<file path="config.mk">
export PLATFORM = ihp-sg13g2
export DESIGN_NAME = ras_stack
export DESIGN_NICKNAME = d
export VERILOG_FILES = /design/src/rtl/ras_stack_pkg.sv /design/src/rtl/ras_stack_edge_detect.sv /design/src/rtl/ras_stack.sv
export SDC_FILE = /design/constraint.sdc
export NUM_CORES = 1
export LEC_CHECK = 0
export ABC_AREA = 0
export BUFFER_PORTS_ARGS = -buffer_cell sg13g2_buf_2
export CAP_MARGIN = 20
export CORE_MARGIN = 20
export CORE_UTILIZATION = 55
export CTS_CLUSTER_DIAMETER = 30
export DETAILED_ROUTE_END_ITERATION = 8
export PLACE_DENSITY = 0.76
export REMOVE_ABC_BUFFERS = 1
export SETUP_SLACK_MARGIN = 0.3
export SKIP_CTS_REPAIR_TIMING = 1
export SYNTH_ARGS = -nofsm -noshare
export SYNTH_HDL_FRONTEND = slang
export SYNTH_SLANG_ARGS = --single-unit
</file>
<file path="constraint.sdc">
create_clock -name clk -period 2.16 [get_ports clk]
set_input_delay 0.108 -clock clk [delete_from_list [all_inputs] [get_ports clk]]
set_output_delay 0.108 -clock clk [all_outputs]
set_load 0.01 [all_outputs]
</file>
<file path="src/rtl/ras_stack_pkg.sv">
// Shared constants for the return-address-stack slice (control stage + storage).
package ras_stack_pkg;

  localparam int RAS_DEPTH = 8;
  localparam int PC_WIDTH  = 32;
  localparam logic [31:0] RAS_EMPTY_PC = 32'hFFFF_FFFF;

  // Opcodes the control stage decodes to generate push/pop requests.
  localparam logic [6:0] OPC_JAL  = 7'b1101111;
  localparam logic [6:0] OPC_JALR = 7'b1100111;

  typedef enum logic [1:0] {
    OP_NONE = 2'd0,
    OP_PUSH = 2'd1,
    OP_POP  = 2'd2,
    OP_SWAP = 2'd3
  } ras_op_e;

endpackage

</file>
<file path="src/rtl/ras_stack_edge_detect.sv">
// Rising-edge detector: turns a held request level into a single-cycle pulse.
module ras_stack_edge_detect (
  input  logic clk,
  input  logic reset,
  input  logic lvl,
  output logic pulse
);

  logic lvl_q;

  always_ff @(posedge clk) begin
    if (reset) lvl_q <= 1'b0;
    else       lvl_q <= lvl;
  end

  assign pulse = lvl & ~lvl_q;

endmodule

</file>
<file path="src/rtl/ras_stack.sv">
// Circular LIFO return-address stack; overflow drops the oldest entry.
// Optional RAS_STATS_EN adds saturating overflow/underflow event counters.
module ras_stack
  import ras_stack_pkg::*;
#(
  parameter int DEPTH = RAS_DEPTH,
  parameter int WIDTH = PC_WIDTH,
  parameter logic [WIDTH-1:0] EMPTY_PC = RAS_EMPTY_PC
) (
  input  logic                         clk,
  input  logic                         reset,
  input  logic                         flush,
  input  logic                         push,
  input  logic                         pop,
  input  logic [WIDTH-1:0]             pc_in,
  output logic [WIDTH-1:0]             pc_out,
  output logic                         empty,
  output logic                         full,
  output logic [$clog2(DEPTH+1)-1:0]   count,
  output logic                         overflow,
  output logic                         underflow
`ifdef RAS_STATS_EN
  ,
  output logic [15:0]                  ovf_cnt,
  output logic [15:0]                  unf_cnt
`endif
);

  localparam int PW = $clog2(DEPTH);
  localparam int CW = $clog2(DEPTH+1);

  logic [WIDTH-1:0] mem [DEPTH];
  logic [PW-1:0]    tp;
  logic [PW-1:0]    tp_inc;
  logic [PW-1:0]    tp_dec;
  logic             do_push;
  logic             do_pop;
  ras_op_e          op;

  ras_stack_edge_detect u_push_edge (
    .clk   (clk),
    .reset (reset),
    .lvl   (push),
    .pulse (do_push)
  );

  ras_stack_edge_detect u_pop_edge (
    .clk   (clk),
    .reset (reset),
    .lvl   (pop),
    .pulse (do_pop)
  );

  always_comb begin
    op = OP_NONE;
    case ({do_push, do_pop})
      2'b10:   op = OP_PUSH;
      2'b01:   op = OP_POP;
      2'b11:   op = OP_SWAP;
      default: op = OP_NONE;
    endcase
  end

  assign tp_inc = tp + 1'b1;
  assign tp_dec = tp - 1'b1;
  assign empty  = (count == '0);
  assign full   = (count == CW'(DEPTH));
  assign pc_out = empty ? EMPTY_PC : mem[tp];

  // Storage is not reset; a swap on an empty stack degenerates to a push.
  always_ff @(posedge clk) begin
    if (!reset && !flush) begin
      if (op == OP_PUSH || (op == OP_SWAP && empty)) mem[tp_inc] <= pc_in;
      else if (op == OP_SWAP)                         mem[tp]     <= pc_in;
    end
  end

  always_ff @(posedge clk) begin
    if (reset || flush) begin
      tp        <= '0;
      count     <= '0;
      overflow  <= 1'b0;
      underflow <= 1'b0;
    end else begin
      overflow  <= 1'b0;
      underflow <= 1'b0;
      case (op)
        OP_PUSH: begin
          tp <= tp_inc;
          if (full) overflow <= 1'b1;
          else      count    <= count + 1'b1;
        end
        OP_POP: begin
          if (empty) begin
            underflow <= 1'b1;
          end else begin
            tp    <= tp_dec;
            count <= count - 1'b1;
          end
        end
        OP_SWAP: begin
          if (empty) begin
            tp    <= tp_inc;
            count <= CW'(1);
          end
        end
        default: ;
      endcase
    end
  end

`ifdef RAS_STATS_EN
  // Counters survive flush so software can read totals across pipeline flushes.
  always_ff @(posedge clk) begin
    if (reset) begin
      ovf_cnt <= '0;
      unf_cnt <= '0;
    end else begin
      if (overflow  && ovf_cnt != 16'hFFFF) ovf_cnt <= ovf_cnt + 1'b1;
      if (underflow && unf_cnt != 16'hFFFF) unf_cnt <= unf_cnt + 1'b1;
    end
  end
`endif

endmodule

</file>
==> metrics.txt, run 1 <==
total gr overflow 0; Synth Instances 860; largest net degree at the start of global routing 17; floorplan core area ~0.04 mm²; combinational share of power under 10%; H-tree lvl count 4; P_int 14.56 mW; final setup vio count 0; hold_ws 0.05876 ns; CTS Root Cell buf_8; CTS Buffer Depth 3; Slew Limit Headroom about 86%; Hold WC Path Type input pin to register; initial antenna violation count 0; worst-path fanout max 8; Pwr Density between 500 and 600 mW/mm²; Fin Setup TNS 0 ns; Total GRT Usage 8.960%; vias in the first global route approximately 8.4k; Synth Area per Inst around 27 µm²; number of nets in the layout about 1.4k; fraction of layout cells with a size suffix above 1 a little under a fifth; DRC violations left 0; Final Skew approximately 0.012 ns; max-fanout violation count 1; switch share 16.05%; Top Layer Used Metal4; Metal4 Wirelength 700 µm; IO Count 77; Core Rows 53; failing checks max-fanout violations; worst skew pair latency just under 0.4 ns; final wirelength 40.52 mm; max cap viols 0; CP Data Required Time 2.43 ns; initial core utilization a little under three fifths; setup ws final 0.4356 ns; CP endpoint kind register; Netlist cell types 33; CTS buffer count slightly below 90; Wirelength per Cell around 30 µm; number of inserted diodes 0; clock sinks 270; Cell Area, Synth about 0.023 mm²; pre-CTS WS approximately 0.35 ns; CTS tree done; vias post-DR ~7.8k; drt first pass iters 4; Worst setup SP type register; DPL Wire Length 27.26 mm; Least-Margin Pin Slew about 0.35 ns; die area ~0.06 mm²; outcome finished, violations left; Tmin final 1.724 ns; die width ~240 µm; NetSw 2.784 mW; Layout Cells excl Fill between 1k and 1.5k; Yosys warnings 1; #FFs+latches synth 270; Clock Power Share a little over half; crit path DAT approximately 2 ns; first-pass GRT wire length between 60 and 70 mm; TAP cells 0; WS Path Type register to register; Metal2 Routed Length 22.69 mm; Slew Limit Fails 0; fmax ~0.58 GHz; placed insts roughly 1.2k; Top FF cell, synth dfrbpq_1; Metal3 WL post-DR 17.13 mm; fraction of the cycle the final worst path needs ~80%; RSZ-0062 raised after global routing no; sequential power share around 43%; initial drt markers around 310; Synth top area share between 50% and 60%; post-route ant nets 0; post-synthesis sequential area ratio ~58%; CTS clk-pin slew, worst paths about 0.020 ns; Die Ht between 200 and 250 µm; Hold Vio Cnt, Final 0; Yosys top cell by area dfrbpq_1; gpl congestion 0.4813; DR vias/cell 5.636; Area Overhead vs Synth 34.33%; ranking of synthesized cells by area dfrbpq_1 (58%), mux2_1 (20%), mux4_1 (11%); VDD IR-drop max 9830 µV; Pleak about 930 nW; I/O Buffers 76
==> Yosys cell counts (2+ instances only) <==
master	instances
and2_1	2
xnor2_1	4
or4_1	2
nand2b_1	36
nand3_1	33
a21oi_1	4
mux4_1	64
buf_8	19
nor2_1	14
xor2_1	2
and3_1	2
mux2_1	258
nor2b_1	4
buf_2	11
a21o_1	3
a22oi_1	4
nor4_2	3
buf_1	64
nor4_1	2
inv_1	4
nor3_1	7
dfrbpq_1	270
o21ai_1	2
nand2_1	37
==> cell families (layout without fill, tap and decap cells) <==
family	count (synthesis)	after routing	share of synthesized area [%]
AO/OA/AOI/OAI	14	14	0.6551
buffers and inverters	99	350	4.566
XOR/XNOR	6	6	0.3792
other	1	270	0.03160
AND/OR/NAND/NOR	148	148	5.775
flip-flops	270	270	57.59
multiplexers	322	322	31.00
==> layout by cell type (no fill, tap or decap), types with 7 or more instances in the layout <==
master,count
buf_1,53
nand2_1,37
buf_8,16
mux4_1,64
dfrbpq_1,268
inv_2,21
buf_16,96
nor3_1,7
nor2_1,14
buf_2,104
inv_1,18
nand3_1,33
tiehi,270
dlygate4sd3_1,36
nand2b_1,36
mux2_1,258
==> metrics by stage <==
stage | power, mW | cell area, µm² | utilization, %
2_1_floorplan | 8.036 | 23890 | -
3_3_place_gp | 8.200 | 25350 | 62.02
3_5_place_dp | 8.218 | 25350 | 62.02
4_1_cts | 17.32 | 30140 | 73.74
5_1_grt | 17.71 | 30850 | 75.49
6_report | 17.35 | 30850 | 75.49
==> worst max-delay path, stage by stage (launching register included) <==
cell,delay [ns]
dfrbpq_1,0.23
or4_2,0.31
nand2_2,0.10
mux2_1,0.13
and3_1,0.36
buf_2,0.27
mux2_1,0.20
==> path summary, 6_finish.rpt <==
path	start	endpoint	slack (ns)	depth (start not counted)
setup / recovery	count[3]	mem[6][0]	0.44	6
hold / removal	pop	underflow	0.06	4
setup reg to reg	count[3]	mem[6][0]	0.44	6
hold reg to reg	mem[5][5]	mem[5][5]	0.31	1
==> cell type report <==
class | instances | area (µm²)
Sequential cell | 270 | 13230
Fill cell | 1451 | 10020
Multi-Input combinational cell | 490 | 8684
Clock buffer | 104 | 4543
Timing Repair Buffer | 205 | 2163
Tie cell | 270 | 1960
Clock inverter | 37 | 250.4
Inverter | 4 | 21.77
==> metal layers <==
layer / track usage (%) / up-vias
Metal1: - / 4115
Metal2: 22.82 / 3552
Metal4: 0.1329 / 0
Metal3: 13.84 / 110
Metal5: 0 / -
==> registers in the layout, indices dropped and copies added (netlist names), named ones only <==
register,cells
u_pop_edge.lvl_q,1
underflow,1
overflow,1
tp,3
u_push_edge.lvl_q,1
count,4
mem,256
==> power groups by stage <==
stage / clock network [mW] / logic [mW] / registers (mW)
after floorplan: 0 / 0.542 / 7.49
after global placement: 0 / 0.672 / 7.53
after detailed placement: 0 / 0.683 / 7.53
after CTS: 9.13 / 0.700 / 7.50
after global routing: 9.37 / 0.814 / 7.53
final: 9.10 / 0.751 / 7.49
No activity file was read; power rests on OpenSTA's default activity.
==> inputs of run 2 (changes only) <==
--- a/config.mk
+++ b/config.mk
@@ -5,14 +5,14 @@
 export SDC_FILE = /design/constraint.sdc
 export NUM_CORES = 1
 export LEC_CHECK = 0
-export ABC_AREA = 0
+export ABC_AREA = 1
 export BUFFER_PORTS_ARGS = -buffer_cell sg13g2_buf_2
 export CAP_MARGIN = 20
 export CORE_MARGIN = 20
 export CORE_UTILIZATION = 55
 export CTS_CLUSTER_DIAMETER = 30
 export DETAILED_ROUTE_END_ITERATION = 8
-export PLACE_DENSITY = 0.76
+export PLACE_DENSITY = 0.75
 export REMOVE_ABC_BUFFERS = 1
 export SETUP_SLACK_MARGIN = 0.3
 export SKIP_CTS_REPAIR_TIMING = 1
==> constraint.sdc (replaced) <==
create_clock -name clk -period 1.6 [get_ports clk]
set_input_delay 0.08 -clock clk [delete_from_list [all_inputs] [get_ports clk]]
set_output_delay 0.08 -clock clk [all_outputs]
set_load 0.01 [all_outputs]
==> run 2 against run 1 <==
Against the previous run:
- the run ends with negative hold slack, max-fanout violations, negative setup slack unresolved
- critical path depth grew 8
- via count is 130% higher
- first-iteration DRC count grew to 8.2 times the previous value
- worst hold slack got worse by 0.096 ns
- die area up 11%
- power increased by 63%
- sequential power up 46%
- flip-flop and latch count is the same
- clock power increased by 62%
- largest power group unchanged
==> metrics.txt, run 2 <==
Wirelength per Cell 37.42 µm (was 29.36 µm); initial core utilization 56.78% (was 56.20%); number of inserted diodes 0 (unchanged); DPL Wire Length 41.49 mm (was 27.26 mm); Largest Register mem (unchanged); top flop regs mem (256), count (4), tp (3) (unchanged); Slew Limit Headroom 87.93% (was 86.11%); Synth Instances 1796 (was 860); VDD IR-drop max 14700 µV (was 9830 µV); first-pass GRT wire length 94.92 mm (was 61.22 mm); Core Rows 56 (was 53); Setup crit end mem[1][10] (was mem[6][0]); CTS clk-pin slew, worst paths 0.02 ns (about the same); initial drt markers 2502 (was 305); Synth top cells by count nand2_1 (536), nand3_1 (356), dfrbpq_1 (270), inv_1 (142), a21oi_1 (139) (was dfrbpq_1 (270), mux2_1 (258), buf_1 (64), mux4_1 (64), nand2_1 (37)); Layout Cells excl Fill 2512 (was 1380); Cell Area, Synth 0.02613 mm² (was 0.02297 mm²); R2R Setup Slk -0.21 ns (was 0.44 ns); Reg2Reg Depth 14 (was 6); mux cell area share after synthesis 0% (was 31.00%); XOR/XNOR Fraction of Synth Area 0.4443% (was 0.3792%); post-route ant nets 0 (unchanged); commonest non-fill, non-tap cell in the layout nand2_1 (was tiehi); Metal4 Wirelength 16.97 mm (was 700 µm); IO Count 77 (unchanged); Synth top area share 50.61% (was 57.59%); number of flip-flops in the largest register 256 (unchanged); largest family of logic cells by synthesized area simple AND/OR/NAND/NOR gates (was multiplexers); post-synthesis sequential area ratio 50.61% (was 57.59%); die area 0.06656 mm² (was 0.05970 mm²); Final Skew 0.01224 ns (was 0.01163 ns); max-fanout violation count 1 (unchanged); CP Data Required Time 1.87 ns (was 2.43 ns); Pleak 896.8 nW (was 925.4 nW); initial antenna violation count 0 (unchanged); max cap viols 0 (unchanged); Top FF cell, synth dfrbpq_1 (unchanged); placed insts 2216 (was 1198); ranking of synthesized cells by area dfrbpq_1 (51%), nand2_1 (15%), nand3_1 (12%) (was dfrbpq_1 (58%), mux2_1 (20%), mux4_1 (11%)); drt first pass iters 5 (was 4); #FFs+latches synth 270 (unchanged); vias post-DR 17.54k (was 7777); FF-to-FF End mem[1][10] (was mem[6][0]); RSZ-0062 raised after global routing yes (was no); worst r2r src count[0] (was count[3]); Pwr Density 689.0 mW/mm² (was 562.2 mW/mm²); hold_ws -0.03752 ns (was 0.05876 ns); final setup vio count 198 (was 0); WS Path Type register to register (unchanged); TAP cells 0 (unchanged); CTS buffer count 101 (was 88); most common cell in the netlist nand2_1 (was dfrbpq_1); clock sinks 270 (unchanged); vias in the first global route 13.72k (was 8433); H-tree lvl count 4 (unchanged); Hold WC Path Type input pin to register (unchanged); Yosys top cell by area dfrbpq_1 (unchanged); fraction of layout cells with a size suffix above 1 29.34% (was 18.26%); gpl congestion 0.4799 (was 0.4813); most frequent cells in the layout nand2_1 (359), nand3_1 (356), tiehi (270) (was tiehi (270), dfrbpq_1 (268), mux2_1 (258)); floorplan core area 0.04603 mm² (was 0.04087 mm²); worst-path fanout max 8 (unchanged); final wirelength 94.01 mm (was 40.52 mm); Yosys warnings 1 (unchanged); Metal2 Routed Length 42.62 mm (was 22.69 mm); die width 258.0 µm (was 244.3 µm); Area Overhead vs Synth 56.77% (was 34.33%); worst skew pair latency 0.41 ns (was 0.39 ns); Fin Setup TNS -10.88 ns (was 0 ns); fraction of the cycle the final worst path needs 113.0% (was 79.83%); Least-Margin Pin Slew 0.3027 ns (was 0.3484 ns); setup ws final -0.2073 ns (was 0.4356 ns); post-synthesis compound-gate area fraction 9.553% (was 0.6551%); CTS Buffer Depth 3 (unchanged); crit path launch count[0] (was count[3]); Top Layer Used Metal5 (was Metal4); Synth Area per Inst 14.55 µm² (was 26.71 µm²); Hold Vio Cnt, Final 8 (was 0); failing checks negative hold slack, max-fanout violations, negative setup slack (was max-fanout violations); CTS Root Cell buf_8 (unchanged); DRC violations left 0 (unchanged); Worst setup SP type register (unchanged); I/O Buffers 76 (unchanged); CTS tree done (unchanged); DR vias/cell 6.981 (was 5.636); Slew Limit Fails 0 (unchanged); Hold Crit Depth 3 (was 4); largest net degree at the start of global routing 17 (unchanged); Metal3 WL post-DR 33.95 mm (was 17.13 mm); Total GRT Usage 12.13% (was 8.960%); number of nets in the layout 2482 (was 1366); Die Ht 258.0 µm (was 244.3 µm); total gr overflow 0 (unchanged); simple-gate portion of the synthesized area 28.46% (was 5.775%); fmax 0.5533 GHz (was 0.5799 GHz); CP endpoint kind register (unchanged); outcome finished, violations left (unchanged); crit path DAT 2.08 ns (was 1.99 ns); Tmin final 1.807 ns (was 1.724 ns); Netlist cell types 23 (was 33)
==> run 2: changes by cell type after synthesis, moves of 64 or more <==
cell / change
mux2_1: -258
buf_4: +64
mux4_1: -64
a21oi_1: +135
nand2_1: +499
o21ai_1: +133
inv_1: +138
nand3_1: +323
==> run 2: report_power, final <==
part           internal [mW]  switching, mW
combinational           1.14           1.53
clock                   10.8           3.91
sequential              10.4          0.503
==> run 2: kinds of logic (layout without fill, tap and decap cells) <==
family	count (synthesis)	count (layout)
flops	270	270
xor+xnor	8	8
simple gates	925	925
other cells	1	270
buf+inv	317	764
compound gates	275	275
==> run 2: critical path, cell delays in order, from the launching register on <==
cell	delay [ns]
dfrbpq_2	0.18
nor2_2	0.09
nand3_1	0.17
nand3_1	0.14
buf_8	0.11
o21ai_1	0.14
nor2_2	0.11
buf_8	0.11
buf_1	0.09
nand2_2	0.11
buf_8	0.12
buf_16	0.09
buf_1	0.07
nand2_1	0.04
nand2_1	0.08
==> run 2: cell type report <==
cell class,count,area (µm²)
flip-flops and latches,270,13240
multi-input cells,1208,11030
repair buffers,450,8270
clock buffers,124,5363
fillers,928,5057
tie cells,270,1960
inverters,144,809.2
clock inverters,46,304.8
==> run 2: worst min-delay path by stage <==
| stage | slack, ns | startpoint | end |
|---|---|---|---|
| final | -0.04 | pc_in[26] | mem[7][26] |
| after detailed placement | 0.22 | reset | u_push_edge.lvl_q |
| after global placement | 0.21 | reset | u_push_edge.lvl_q |
| after floorplan | 0.13 | reset | u_push_edge.lvl_q |
| after CTS | -0.23 | reset | u_push_edge.lvl_q |
| after global routing | -0.06 | pc_in[26] | mem[7][26] |
==> run 2: layer usage <==
| metal | vias to the layer above | GRT usage, % |
|---|---|---|
| Metal1 | 7150 | - |
| Metal2 | 8295 | 31.93 |
| Metal3 | 2024 | 17.57 |
| Metal4 | 68 | 0.6486 |
| Metal5 | - | 0 |
==> run 2: per-stage QoR <==
stage                     setup WS [ns]  util [%]  area [µm²]  hold WS [ns]  power, mW
after floorplan                  -3.731         -       26030        0.1328      11.57
after global placement         -0.02699     63.11       29050        0.2146      12.22
after detailed placement        -0.1742     63.19       29080        0.2168      12.31
after CTS                       -0.3994     75.50       34750       -0.2278      26.65
after global routing            -0.3181     89.01       40970      -0.05958      28.70
final                           -0.2073     89.01       40970      -0.03752      28.23
